**src/rtl/sqrt_iter_engine.sv**
```systemverilog
// Handshaked iterative integer square root: root = floor(sqrt(din)), rem = din - root^2.
// Optional macro SQRT_ROUND_EN adds a registered round-to-nearest output root_rnd.
module sqrt_iter_engine #(
  parameter int DIN_W = 16,
  parameter int STEPS = 1
) (
  input  logic               clk,
  input  logic               rst,
  input  logic               in_valid,
  output logic               in_ready,
  input  logic [DIN_W-1:0]   din,
  output logic               out_valid,
  input  logic               out_ready,
  output logic [DIN_W/2-1:0] root,
  output logic [DIN_W/2:0]   rem,
  output logic               busy
`ifdef SQRT_ROUND_EN
  ,
  output logic [DIN_W/2:0]   root_rnd
`endif
);

  localparam int ROOT_W = DIN_W / 2;
  localparam int NCYC   = ROOT_W / STEPS;
  localparam int RW1    = ROOT_W + 1;
  localparam int TW     = ROOT_W + 4;
  localparam int CNT_W  = $clog2(NCYC + 1);

  typedef enum logic [1:0] {IDLE, CALC, DONE} state_t;

  state_t             state;
  logic [DIN_W-1:0]   rad;
  logic [ROOT_W-1:0]  wroot;
  logic [RW1-1:0]     wrem;
  logic [CNT_W-1:0]   cnt;

  logic [DIN_W-1:0]   nrad;
  logic [ROOT_W-1:0]  nroot;
  logic [RW1-1:0]     nrem;
  logic [TW-1:0]      trial;

  // STEPS digit iterations per clock; the trial is kept wide enough that its MSB is a clean sign.
  always_comb begin
    nrad  = rad;
    nroot = wroot;
    nrem  = wrem;
    trial = '0;
    for (int i = 0; i < STEPS; i++) begin
      trial = {1'b0, nrem, nrad[DIN_W-1 -: 2]} - {2'b00, nroot, 2'b01};
      if (!trial[TW-1]) begin
        nrem  = RW1'(trial);
        nroot = ROOT_W'({nroot, 1'b1});
      end else begin
        nrem  = RW1'({nrem, nrad[DIN_W-1 -: 2]});
        nroot = ROOT_W'({nroot, 1'b0});
      end
      nrad = nrad << 2;
    end
  end

`ifdef SQRT_ROUND_EN
  logic [RW1-1:0] nrnd;
  always_comb begin
    nrnd = {1'b0, nroot} + RW1'(nrem > {1'b0, nroot});
  end
`endif

  always_ff @(posedge clk or negedge rst) begin
    if (!rst) begin
      state     <= IDLE;
      in_ready  <= 1'b0;
      out_valid <= 1'b0;
      busy      <= 1'b0;
      root      <= '0;
      rem       <= '0;
      rad       <= '0;
      wroot     <= '0;
      wrem      <= '0;
      cnt       <= '0;
`ifdef SQRT_ROUND_EN
      root_rnd  <= '0;
`endif
    end else begin
      case (state)
        IDLE: begin
          in_ready <= 1'b1;
          if (in_valid && in_ready) begin
            rad      <= din;
            wroot    <= '0;
            wrem     <= '0;
            cnt      <= '0;
            in_ready <= 1'b0;
            busy     <= 1'b1;
            state    <= CALC;
          end
        end
        CALC: begin
          rad   <= nrad;
          wroot <= nroot;
          wrem  <= nrem;
          cnt   <= cnt + CNT_W'(1);
          // Results land in the output registers only at completion so root/rem never show partials.
          if (cnt == CNT_W'(NCYC - 1)) begin
            root      <= nroot;
            rem       <= nrem;
`ifdef SQRT_ROUND_EN
            root_rnd  <= nrnd;
`endif
            out_valid <= 1'b1;
            state     <= DONE;
          end
        end
        DONE: begin
          if (out_ready) begin
            out_valid <= 1'b0;
            busy      <= 1'b0;
            in_ready  <= 1'b1;
            state     <= IDLE;
          end
        end
        default: state <= IDLE;
      endcase
    end
  end

endmodule

```
**config.mk**
```make
export PLATFORM = ihp-sg13g2
export DESIGN_NAME = sqrt_iter_engine
export DESIGN_NICKNAME = d
export VERILOG_FILES = /design/src/rtl/sqrt_iter_engine.sv
export SDC_FILE = /design/constraint.sdc
export NUM_CORES = 1
export LEC_CHECK = 0
export BUFFER_PORTS_ARGS = -buffer_cell sg13g2_buf_2
export CAP_MARGIN = 20
export CORE_ASPECT_RATIO = 0.75
export CORE_MARGIN = 24
export CORE_UTILIZATION = 30
export CTS_BUF_LIST = sg13g2_buf_2
export CTS_CLUSTER_DIAMETER = 120
export CTS_CLUSTER_SIZE = 4
export DETAILED_ROUTE_END_ITERATION = 10
export GPL_TIMING_DRIVEN = 0
export HOLD_SLACK_MARGIN = 0.12
export PLACE_DENSITY = 0.43
export SLEW_MARGIN = 20
export SYNTH_ARGS = -nofsm -noshare
export SYNTH_HDL_FRONTEND = slang
export SYNTH_SLANG_ARGS = --single-unit
export TNS_END_PERCENT = 20
```
**constraint.sdc**
```tcl
create_clock -name clk -period 1.95 [get_ports clk]
set_input_delay 0.0975 -clock clk [delete_from_list [all_inputs] [get_ports clk]]
set_output_delay 0.0975 -clock clk [all_outputs]
set_load 0.005 [all_outputs]
```
==> results of run 1 <==
-- final cells by class --
class / instances / share of cell area
buffer: 18 / 0.0245
sequential: 59 / 0.453
inverter: 19 / 0.0162
clock buffer: 17 / 0.0242
timing repair buffer: 83 / 0.131
clock inverter: 5 / 0.00427
multi-input combinational: 232 / 0.346
-- stage by stage --
step           instances  instance area, um^2
2_1_floorplan        328                 5350
3_3_place_gp         367                 5710
3_5_place_dp         393                 5890
4_1_cts              433                 6370
5_1_grt              433                 6370
6_report             433                 6370
-- final timing paths --
path,from,to,slack [ns],cells after the start
setup / recovery,state[0]$_DFFE_PN0P_,rem[7]$_DFFE_PN0P_,0.26,9
hold / removal,rst,wrem[0]$_DFFE_PN0P_,0.26,3
setup reg to reg,state[0]$_DFFE_PN0P_,rem[7]$_DFFE_PN0P_,0.26,9
hold reg to reg,root[0]$_DFFE_PN0P_,root[0]$_DFFE_PN0P_,0.29,2
max in group asynchronous,rst,root[0]$_DFFE_PN0P_,1.11,5
min in group clk,root[0]$_DFFE_PN0P_,root[0]$_DFFE_PN0P_,0.29,2
-- worst register-to-register path, stage by stage, from the launching register on --
cell and delay [ns]:
dfrbpq_1 0.18, buf_1 0.07, buf_1 0.16, inv_1 0.17, nor2_2 0.21, nand2_2 0.12, buf_1 0.19, buf_1 0.16
buf_1 0.18, o21ai_1 0.11
-- repair_timing --
action,4_1_cts,5_1_grt
resized for setup,0,1
hold endpoints to repair,20,0
setup buffers,0,0
setup endpoints to repair,0,8
hold buffers,18,0
-- cells in the final DEF (no fill, tap or decap), types with 5 or more instances in the layout --
cell type      netlist  layout
dfrbpq_1            59      59
buf_2                1      57
nand2_1             51      50
o21ai_1             48      48
buf_1               15      41
a21oi_1             30      30
inv_1               19      24
and2_1              18      18
dlygate4sd3_1        0      18
a22oi_1             13      13
nand2b_1            11      11
xnor2_1             11      11
nor2_1               8       8
nand3_1              6       6
nor3_1               5       5
-- power groups by stage --
stage               Clock, uW  Combinational [uW]  Sequential, uW
finish                    471                2080            2660
global route              541                2380            2720
CTS                       483                2110            2670
detailed placement          0                2080            2690
global placement            0                1990            2690
floorplan                   0                1410            2620
-- cell families after synthesis --
logic type | Yosys count | share of synthesized area
XOR/XNOR | 14 | 0.0380
buffers and inverters | 37 | 0.0485
AO/OA/AOI/OAI | 99 | 0.179
flip-flops | 59 | 0.540
multiplexers | 4 | 0.0136
AND/OR/NAND/NOR | 115 | 0.181
-- metal layers --
metal	part of all wire	wire length, um
Metal5	0	0
Metal2	0.46	5560
Metal4	0.0024	29
Metal3	0.53	6400
-- registers in the layout, indices dropped and copies added, names as in the netlist --
name and flops:
in_ready 1, wroot 8, root 8, out_valid 1
busy 1, rem 9, cnt 4, rad 16
state 2, wrem 9
==> summary.txt, run 1 <==
Floorplanning
  – # Taps: 0
  – Core area: 16900 um^2
  – Initial Util: 0.317
  – Die H: 164 um
  – Die width: 202 um
  – Num ports: 40
  – Die area: ~33000 um^2
  – Num rows: 29

Worst setup path
  – Critical path type: reg2reg
  – Largest stage delay, worst path: 0.21 ns
  – Required time worst endpoint: 2.15 ns
  – Worst Path Arrival: 1.89 ns
  – CP dominant cell by count: buf_1
  – CP Cell Sequence: buf_1 -> buf_1 -> inv_1 -> nor2_2 -> nand2_2 -> buf_1 -> buf_1 -> buf_1 -> o21ai_1
  – CP endpoint kind: flop
  – Worst-path maximum fanout: 8
  – Worst Path Buf+Inv: 6
  – Critical path startpoint category: flop
  – Crit-path slowest cell: nor2_2
  – CP delay by family, top: buffers and inverters

Synthesis
  – Sequential-to-total area share from yosys stat: 0.540
  – Top-count cell post-synth: dfrbpq_1
  – Yosys top cell area share: 0.540
  – Post-Syn Nets: approximately 350
  – Synth unique cells: 28
  – Largest cells by area after synthesis: dfrbpq_1 (54%), o21ai_1 (8.1%), nand2_1 (6.9%)
  – Synth area leader: dfrbpq_1
  – Mapped cell area: 5350 um^2
  – Syn avg cell area: 16.3 um^2
  – Synth Register Bits: between 50 and 60
  – Post-synth top flop: dfrbpq_1
  – Most frequent cells after synthesis: dfrbpq_1 (59), nand2_1 (51), o21ai_1 (48)
  – Post-Synthesis Cells: 328
  – Synth warnings: 1

Timing
  – Clock Skew: 0.0116 ns
  – Fin Hold WS: ~0.26 ns
  – Slew Limit Headroom: 0.800
  – Final worst path period need: 1.69 ns
  – TNS Setup: 0 ns
  – Final Hold Fails: 0
  – Final period utilization: 0.867
  – Endpoints failing setup: 0
  – Max-slew violation count: 0
  – Max-fanout violation count: 1
  – FMAX: 591 MHz
  – Setup WS post-layout: 0.259 ns
  – RSZ-0062 raised after global routing: no
  – Worst Tran Pin Value: 0.503 ns

Clock network
  – CTS clk-pin slew, worst paths: 0.05 ns
  – Root buffer cell: buf_2
  – Worst-Skew Late Latency: roughly 0.33 ns
  – CTS H-tree lvls: 4
  – CTS buffer count: 17
  – Longest Clk Path Bufs: 2
  – CTS tree: built
  – Num Clock Sinks: between 50 and 60

Cells and area
  – Fillcell total: 1102
  – N_diodes: 0
  – Footprint of the multi-input gates: 2210 um^2
  – Share of layout cells above drive strength 1: 0.150
  – Register cell area after layout: 2890 um^2
  – Layout area overhead: 19.1%
  – Fin nets: 450
  – Core Util, Final: 0.377

Placed design
  – Final Wtd Congestion: 0.494
  – DP Worst Slack: 0.144 ns
  – I/O Buffers: 39
  – Dpl hpwl: 9.05 mm

Power
  – Sequential share of power: 0.511
  – Power per Cell Area: 818 nW/um^2
  – Power, Total: 5220 uW
  – Net Sw Frac: 0.336
  – LEAKAGE: 0.684 uW
  – Combinational power share: 0.399
  – Net Switching: between 1500 and 2000 uW
  – Peak VDD IR: 11.4 mV
  – Int Pwr: 3460 uW
  – Clock network power share: 0.090

Worst hold path
  – Worst Hold Class: in2async

GRT
  – Wire length of the first global-routing pass: 19.2 mm
  – GR Util Metal2: 0.111
  – Initial antenna violation count: 0
  – Most used routing layer: Metal2
  – GRT Metal3 Usage: 0.0986
  – Global route overflow: 0
  – GR Metal4 Demand/Resource: 0
  – Vias in the first global route: 2860
  – All-Layer GR Usage: 0.0521
  – Largest net degree at the start of global routing: 17

Route
  – Drt first pass iters: 4
  – Vias per cell: 5.91
  – DR vias: between 2000 and 3000
  – Final wirelength: 12.0 mm
  – Routed WL per cell: ~28 um
  – First DRT Iteration DRCs: between 100 and 150
  – Residual DRC: 0
  – Post-route ant nets: 0

Status
  – Status: finished with violations
  – Failing checks: max-fanout violations

Flow run
  – Max-Cap Viols: 0
No activity file was read; power rests on OpenSTA's default activity.
==> run 2, diff against run 1 <==
--- a/config.mk
+++ b/config.mk
@@ -8,7 +8,6 @@
 export BUFFER_PORTS_ARGS = -buffer_cell sg13g2_buf_2
 export CAP_MARGIN = 20
 export CORE_ASPECT_RATIO = 0.75
-export CORE_MARGIN = 24
 export CORE_UTILIZATION = 30
 export CTS_BUF_LIST = sg13g2_buf_2
 export CTS_CLUSTER_DIAMETER = 120
@@ -16,7 +15,6 @@
 export DETAILED_ROUTE_END_ITERATION = 10
 export GPL_TIMING_DRIVEN = 0
 export HOLD_SLACK_MARGIN = 0.12
-export PLACE_DENSITY = 0.43
 export SLEW_MARGIN = 20
 export SYNTH_ARGS = -nofsm -noshare
 export SYNTH_HDL_FRONTEND = slang
==> run 2 against run 1 <==
The flow still finishes with violations (max-fanout violations). Cell area increased by 0.40%. Hold slack got worse by 0.11 ns. Setup slack improved by 0.0050 ns. Die area decreased by 14%. Global-route usage increased by 0.54 points. Register-to-register slack about the same. Final cell count increased by 0.92%. Critical path type unchanged. Largest power group unchanged.
==> summary.txt, run 2 (synthesis gave the netlist of run 1 again) <==
Placed design
  – Inst Count DP: 393
  – I/O Buffers: 39
  – Final Wtd Congestion: 0.479
  – Dpl hpwl: between 8 and 9 mm

Cells and area
  – Largest register FFs: 16
  – Fillcell total: 1133
  – Most common cell after layout, fill and taps aside: dfrbpq_1
  – N_diodes: 0
  – Share of layout cells above drive strength 1: 0.146
  – Post-Layout Cell Count: 437
  – Top Registers: rad: 16 flops, rem: 9 flops, wrem: 9 flops
  – Most flop-heavy register: rad
  – Fin nets: 454
  – Layout area overhead: 19.6%
  – Most frequent cells in the layout: dfrbpq_1 (59), buf_2 (57), nand2_1 (51)

Floorplanning
  – # Taps: 0
  – Die width: 189 um
  – Die area: 28500 um^2
  – Initial Util: 0.307
  – Core area: roughly 17000 um^2
  – Num rows: 30
  – Num ports: 40
  – Die H: 151 um

GRT
  – All-Layer GR Usage: 0.0576
  – Initial antenna violation count: 0
  – Largest net degree at the start of global routing: 17
  – Wire length of the first global-routing pass: 18.2 mm
  – Vias in the first global route: 2839
  – Global route overflow: 0

Power
  – Net Switching: 1760 uW
  – Peak VDD IR: 23.5 mV
  – Combinational power share: 0.400
  – Sequential share of power: 0.510
  – Net Sw Frac: 0.336
  – LEAKAGE: 0.719 uW
  – Clock network power share: 0.090
  – Int Pwr: 3470 uW
  – Power per Cell Area: 818 nW/um^2
  – Power, Total: 5230 uW

Route
  – Vias per cell: 6.04
  – Drt first pass iters: 4
  – Post-route ant nets: 0
  – First DRT Iteration DRCs: between 150 and 200
  – DR vias: 2638
  – Final wirelength: 11.4 mm
  – Routed WL per cell: 26.0 um
  – Residual DRC: 0

Worst setup path
  – Required time worst endpoint: 2.14 ns
  – Worst-path maximum fanout: 8
  – Critical path startpoint category: flop
  – Critical path type: reg2reg
  – R2R Setup Slk: 0.26 ns
  – CP endpoint kind: flop
  – Worst Path Arrival: 1.88 ns

Clock network
  – CTS H-tree lvls: 4
  – Longest Clk Path Bufs: 2
  – CTS clk-pin slew, worst paths: 0.06 ns
  – Num Clock Sinks: just under 60
  – CTS tree: built
  – CTS resizes: 0
  – Root buffer cell: buf_2
  – Worst-Skew Late Latency: ~0.33 ns
  – CTS buffer count: 17

Timing
  – Endpoints failing setup: 0
  – Final Hold Fails: 0
  – TNS Setup: 0 ns
  – Final worst path period need: 1.69 ns
  – Slew Limit Headroom: 0.812
  – FMAX: 593 MHz
  – Final period utilization: 0.865
  – Max-slew violation count: 0
  – Clock Skew: 0.0146 ns
  – RSZ-0062 raised after global routing: no
  – Worst Tran Pin Value: 0.470 ns
  – Max-fanout violation count: 1

Flow run
  – Max-Cap Viols: 0

Status
  – Status: finished with violations
  – Failing checks: max-fanout violations

Worst hold path
  – Worst Hold Class: in2async
## run 2: layout make-up
type                    count  area [um^2]  area share
clock buffers              17          154      0.0241
clock inverters             5         27.2     0.00425
multi-input cells         232         2200       0.344
plain buffers              18          156      0.0244
repair buffers             87          865       0.135
inverters                  19          103      0.0162
flip-flops and latches     59         2890       0.452
## run 2: power by group through the flow
stage | clock [uW] | combinational [uW] | sequential [uW]
final | 473 | 2090 | 2670
after global placement | 0 | 1910 | 2670
after CTS | 482 | 2080 | 2670
after global routing | 547 | 2340 | 2710
after detailed placement | 0 | 2050 | 2690
after floorplan | 0 | 1410 | 2620
## run 2: stage by stage
step                setup WS [ns]  utilization  area [um^2]  hold WS (ns)
floorplan                   0.563            -         5350         0.195
global placement            0.419        0.328         5710         0.272
detailed placement          0.212        0.338         5890         0.276
CTS                         0.169        0.366         6370         0.146
global route                0.106        0.367         6400         0.138
finish                      0.264        0.367         6400         0.148
## run 2: path summary, 6_finish.rpt
check	startpoint	end	cells past startpoint
max in group asynchronous	rst	rad[4]$_DFFE_PN0P_	4
setup reg to reg	state[0]$_DFFE_PN0P_	root[2]$_DFFE_PN0P_	9
min in group clk	rem[7]$_DFFE_PN0P_	rem[7]$_DFFE_PN0P_	2
hold / removal	rst	wrem[1]$_DFFE_PN0P_	2
setup / recovery	state[0]$_DFFE_PN0P_	root[2]$_DFFE_PN0P_	9
hold reg to reg	rem[7]$_DFFE_PN0P_	rem[7]$_DFFE_PN0P_	2
## run 2: worst max-delay path: stages (launching register included)
cell and delay [ns]:
dfrbpq_1 0.18, buf_1 0.08, buf_1 0.17, inv_1 0.18, nor2_2 0.14, nand2_1 0.16, buf_1 0.20, buf_1 0.16
buf_1 0.16, o21ai_1 0.12
## run 2: layer usage
metal | vias up | global-route usage | wire length (um)
Metal2 | 1229 | 0.135 | 5560
Metal4 | 0 | 0 | 187
Metal3 | 36 | 0.0997 | 5610
Metal5 | - | 0 | 0
Metal1 | 1373 | - | -
## run 2: repair_timing
item,4_1_cts,5_1_grt
setup buffers,0,4
endpoints found under the setup margin,0,2
endpoints found under the hold margin,20,0
hold buffers,18,0
==> run 3, diff against run 2 <==
--- a/config.mk
+++ b/config.mk
@@ -8,7 +8,7 @@
 export BUFFER_PORTS_ARGS = -buffer_cell sg13g2_buf_2
 export CAP_MARGIN = 20
 export CORE_ASPECT_RATIO = 0.75
-export CORE_UTILIZATION = 30
+export CORE_UTILIZATION = 35
 export CTS_BUF_LIST = sg13g2_buf_2
 export CTS_CLUSTER_DIAMETER = 120
 export CTS_CLUSTER_SIZE = 4
==> constraint.sdc (replaced) <==
create_clock -name clk -period 1.95 [get_ports clk]
set_input_delay 0.2925 -clock clk [delete_from_list [all_inputs] [get_ports clk]]
set_output_delay 0.2925 -clock clk [all_outputs]
set_load 0.1 [all_outputs]
==> run 3 against run 2 <==
The flow still finishes with violations (max-fanout violations). Final cell count is 4.3% lower. Die area is 11% lower. Hold slack better by 0.039 ns. Global-route usage is 0.33 points higher. Sequential share of layout area is 2.1 points higher. Critical path depth stayed put. Sequential cell count stayed put. Clock power is 1% lower. Count of clock-buffer cells in the layout stayed put. Non-clock buffer count is 19 lower. Largest cell class unchanged.
==> summary.txt, run 3 (synthesis gave the netlist of run 1 again) <==
Timing
  – TNS Setup: 0 ns
  – Slew Limit Headroom: 0.822
  – Max-fanout violation count: 1
  – FMAX: 578 MHz
  – Clock Skew: 0.0159 ns
  – Worst Tran Pin Value: 0.447 ns
  – Fin Hold WS: about 0.19 ns
  – Final Hold Fails: 0
  – RSZ-0062 raised after global routing: no
  – Endpoints failing setup: 0
  – Final worst path period need: 1.73 ns
  – Final period utilization: 0.888
  – Max-slew violation count: 0

Worst hold path
  – Worst Hold Class: in2reg

Power
  – Power per Cell Area: 935 nW/um^2
  – Combinational power share: 0.452
  – Power, Total: 5720 uW
  – Sequential share of power: 0.466
  – Int Pwr: 3450 uW
  – Peak VDD IR: around 5.5 mV
  – Net Sw Frac: 0.396
  – Net Switching: 2260 uW
  – LEAKAGE: 0.547 uW
  – Clock network power share: 0.082

Route
  – First DRT Iteration DRCs: 156
  – Vias per cell: 6.06
  – Routed WL per cell: 26.1 um
  – Drt first pass iters: 4
  – Post-route ant nets: 0
  – Final wirelength: between 10 and 15 mm
  – Residual DRC: 0
  – DR vias: 2534

Cells and area
  – Most frequent cells in the layout: dfrbpq_1 (59), buf_2 (57), nand2_1 (51)
  – Post-Layout Cell Count: about 420
  – Share of layout cells above drive strength 1: 0.153
  – Layout area overhead: 14.3%
  – Fin nets: around 440
  – Largest register FFs: 16
  – Fillcell total: around 920
  – Fin area: roughly 6100 um^2
  – Most flop-heavy register: rad
  – N_diodes: 0
  – Most common cell after layout, fill and taps aside: dfrbpq_1
  – Top Registers: rad: 16 flops, rem: 9 flops, wrem: 9 flops

Floorplanning
  – # Taps: 0
  – Die H: 142 um
  – Initial Util: 0.369
  – Die width: 178 um
  – Core area: 14500 um^2
  – Num ports: 40
  – Die area: 25300 um^2
  – Num rows: 27

Clock network
  – Num Clock Sinks: roughly 60
  – CTS buffer count: 17
  – CTS tree: built
  – CTS Hold Buffers Added: 0
  – Longest Clk Path Bufs: 2
  – Setup repair bufs after CTS: 0
  – CTS resizes: 0
  – CTS clk-pin slew, worst paths: 0.06 ns
  – Worst-Skew Late Latency: around 0.32 ns
  – CTS H-tree lvls: 4
  – Root buffer cell: buf_2

Worst setup path
  – CP dominant cell by count: buf_1
  – Required time worst endpoint: 2.13 ns
  – CP endpoint kind: flop
  – Crit-path slowest cell: nor2_2
  – Largest stage delay, worst path: ~0.2 ns
  – Worst-path maximum fanout: 8
  – CP Cell Sequence: buf_1 -> buf_1 -> inv_1 -> nor2_2 -> nand2_1 -> buf_1 -> buf_1 -> buf_1 -> o21ai_1
  – Worst Path Arrival: roughly 1.9 ns
  – Critical path startpoint category: flop
  – Critical path type: reg2reg

GRT
  – Initial antenna violation count: 0
  – All-Layer GR Usage: 0.0609
  – Vias in the first global route: 2626
  – GR Util Metal2: 0.134
  – GRT Metal3 Usage: 0.111
  – Global route overflow: 0
  – Wire length of the first global-routing pass: 17.0 mm
  – Largest net degree at the start of global routing: 17
  – GR Metal4 Demand/Resource: 0
  – Most used routing layer: Metal2

Placed design
  – Dpl hpwl: 8.34 mm
  – I/O Buffers: 39
  – Final Wtd Congestion: 0.496
  – Placed Area: 5900 um^2
  – Inst Count DP: 394

Status
  – Failing checks: max-fanout violations
  – Status: finished with violations

Flow run
  – Max-Cap Viols: 0
run 3: cell count changes in the layout (fill, tap and decap cells not counted), sizes merged:
cell         previous run  this run
dlygate4sd3            18         2
buf                   104       101
run 3: area by class of cell:
type                    instances  area [um^2]  share of cell area
multi-input cells             232         2200               0.360
plain buffers                  18          156              0.0255
repair buffers                 68          582              0.0952
clock buffers                  17          154              0.0252
flip-flops and latches         59         2890               0.473
clock inverters                 5         27.2             0.00445
inverters                      19          103              0.0169
run 3: power groups by stage:
stage / clock, uW / sequential [uW] / combinational, uW
after detailed placement: 0 / 2690 / 2580
after floorplan: 0 / 3160 / 1410
after global routing: 538 / 2720 / 2830
final: 468 / 2660 / 2580
after CTS: 482 / 2670 / 2590
after global placement: 0 / 2670 / 2460
run 3: stage by stage:
stage,util,worst slack (ns)
6_report,0.422,0.219
5_1_grt,0.422,0.0828
4_1_cts,0.420,0.227
3_5_place_dp,0.407,0.249
3_3_place_gp,0.394,0.408
2_1_floorplan,-,0.560
run 3: critical path: cells and delay by family, from the launching register on:
| family | cells | cell delay (ns) |
|---|---|---|
| AND/OR/NAND/NOR | 2 | 0.37 |
| flip-flops | 1 | 0.18 |
| AO/OA/AOI/OAI | 1 | 0.12 |
| buffers and inverters | 6 | 0.93 |
run 3: worst paths after layout:
check                                          start                   end  slack, ns  depth (start not counted)
max in group asynchronous                        rst   wrem[1]$_DFFE_PN0P_       1.09                          4
worst max register to register  state[0]$_DFFE_PN0P_    rem[7]$_DFFE_PN0P_       0.22                          9
worst max-delay path            state[0]$_DFFE_PN0P_    rem[7]$_DFFE_PN0P_       0.22                          9
worst min register to register    rem[6]$_DFFE_PN0P_    rem[6]$_DFFE_PN0P_       0.29                          2
min in group asynchronous                        rst   wrem[0]$_DFFE_PN0P_       0.32                          2
worst min-delay path                       out_ready  state[1]$_DFFE_PN0P_       0.19                          4
run 3: per-layer routing:
layer | wire length [um] | vias to the layer above
Metal1 | - | 1335
Metal5 | 0 | -
Metal3 | 5570 | 48
Metal2 | 5200 | 1151
Metal4 | 155 | 0
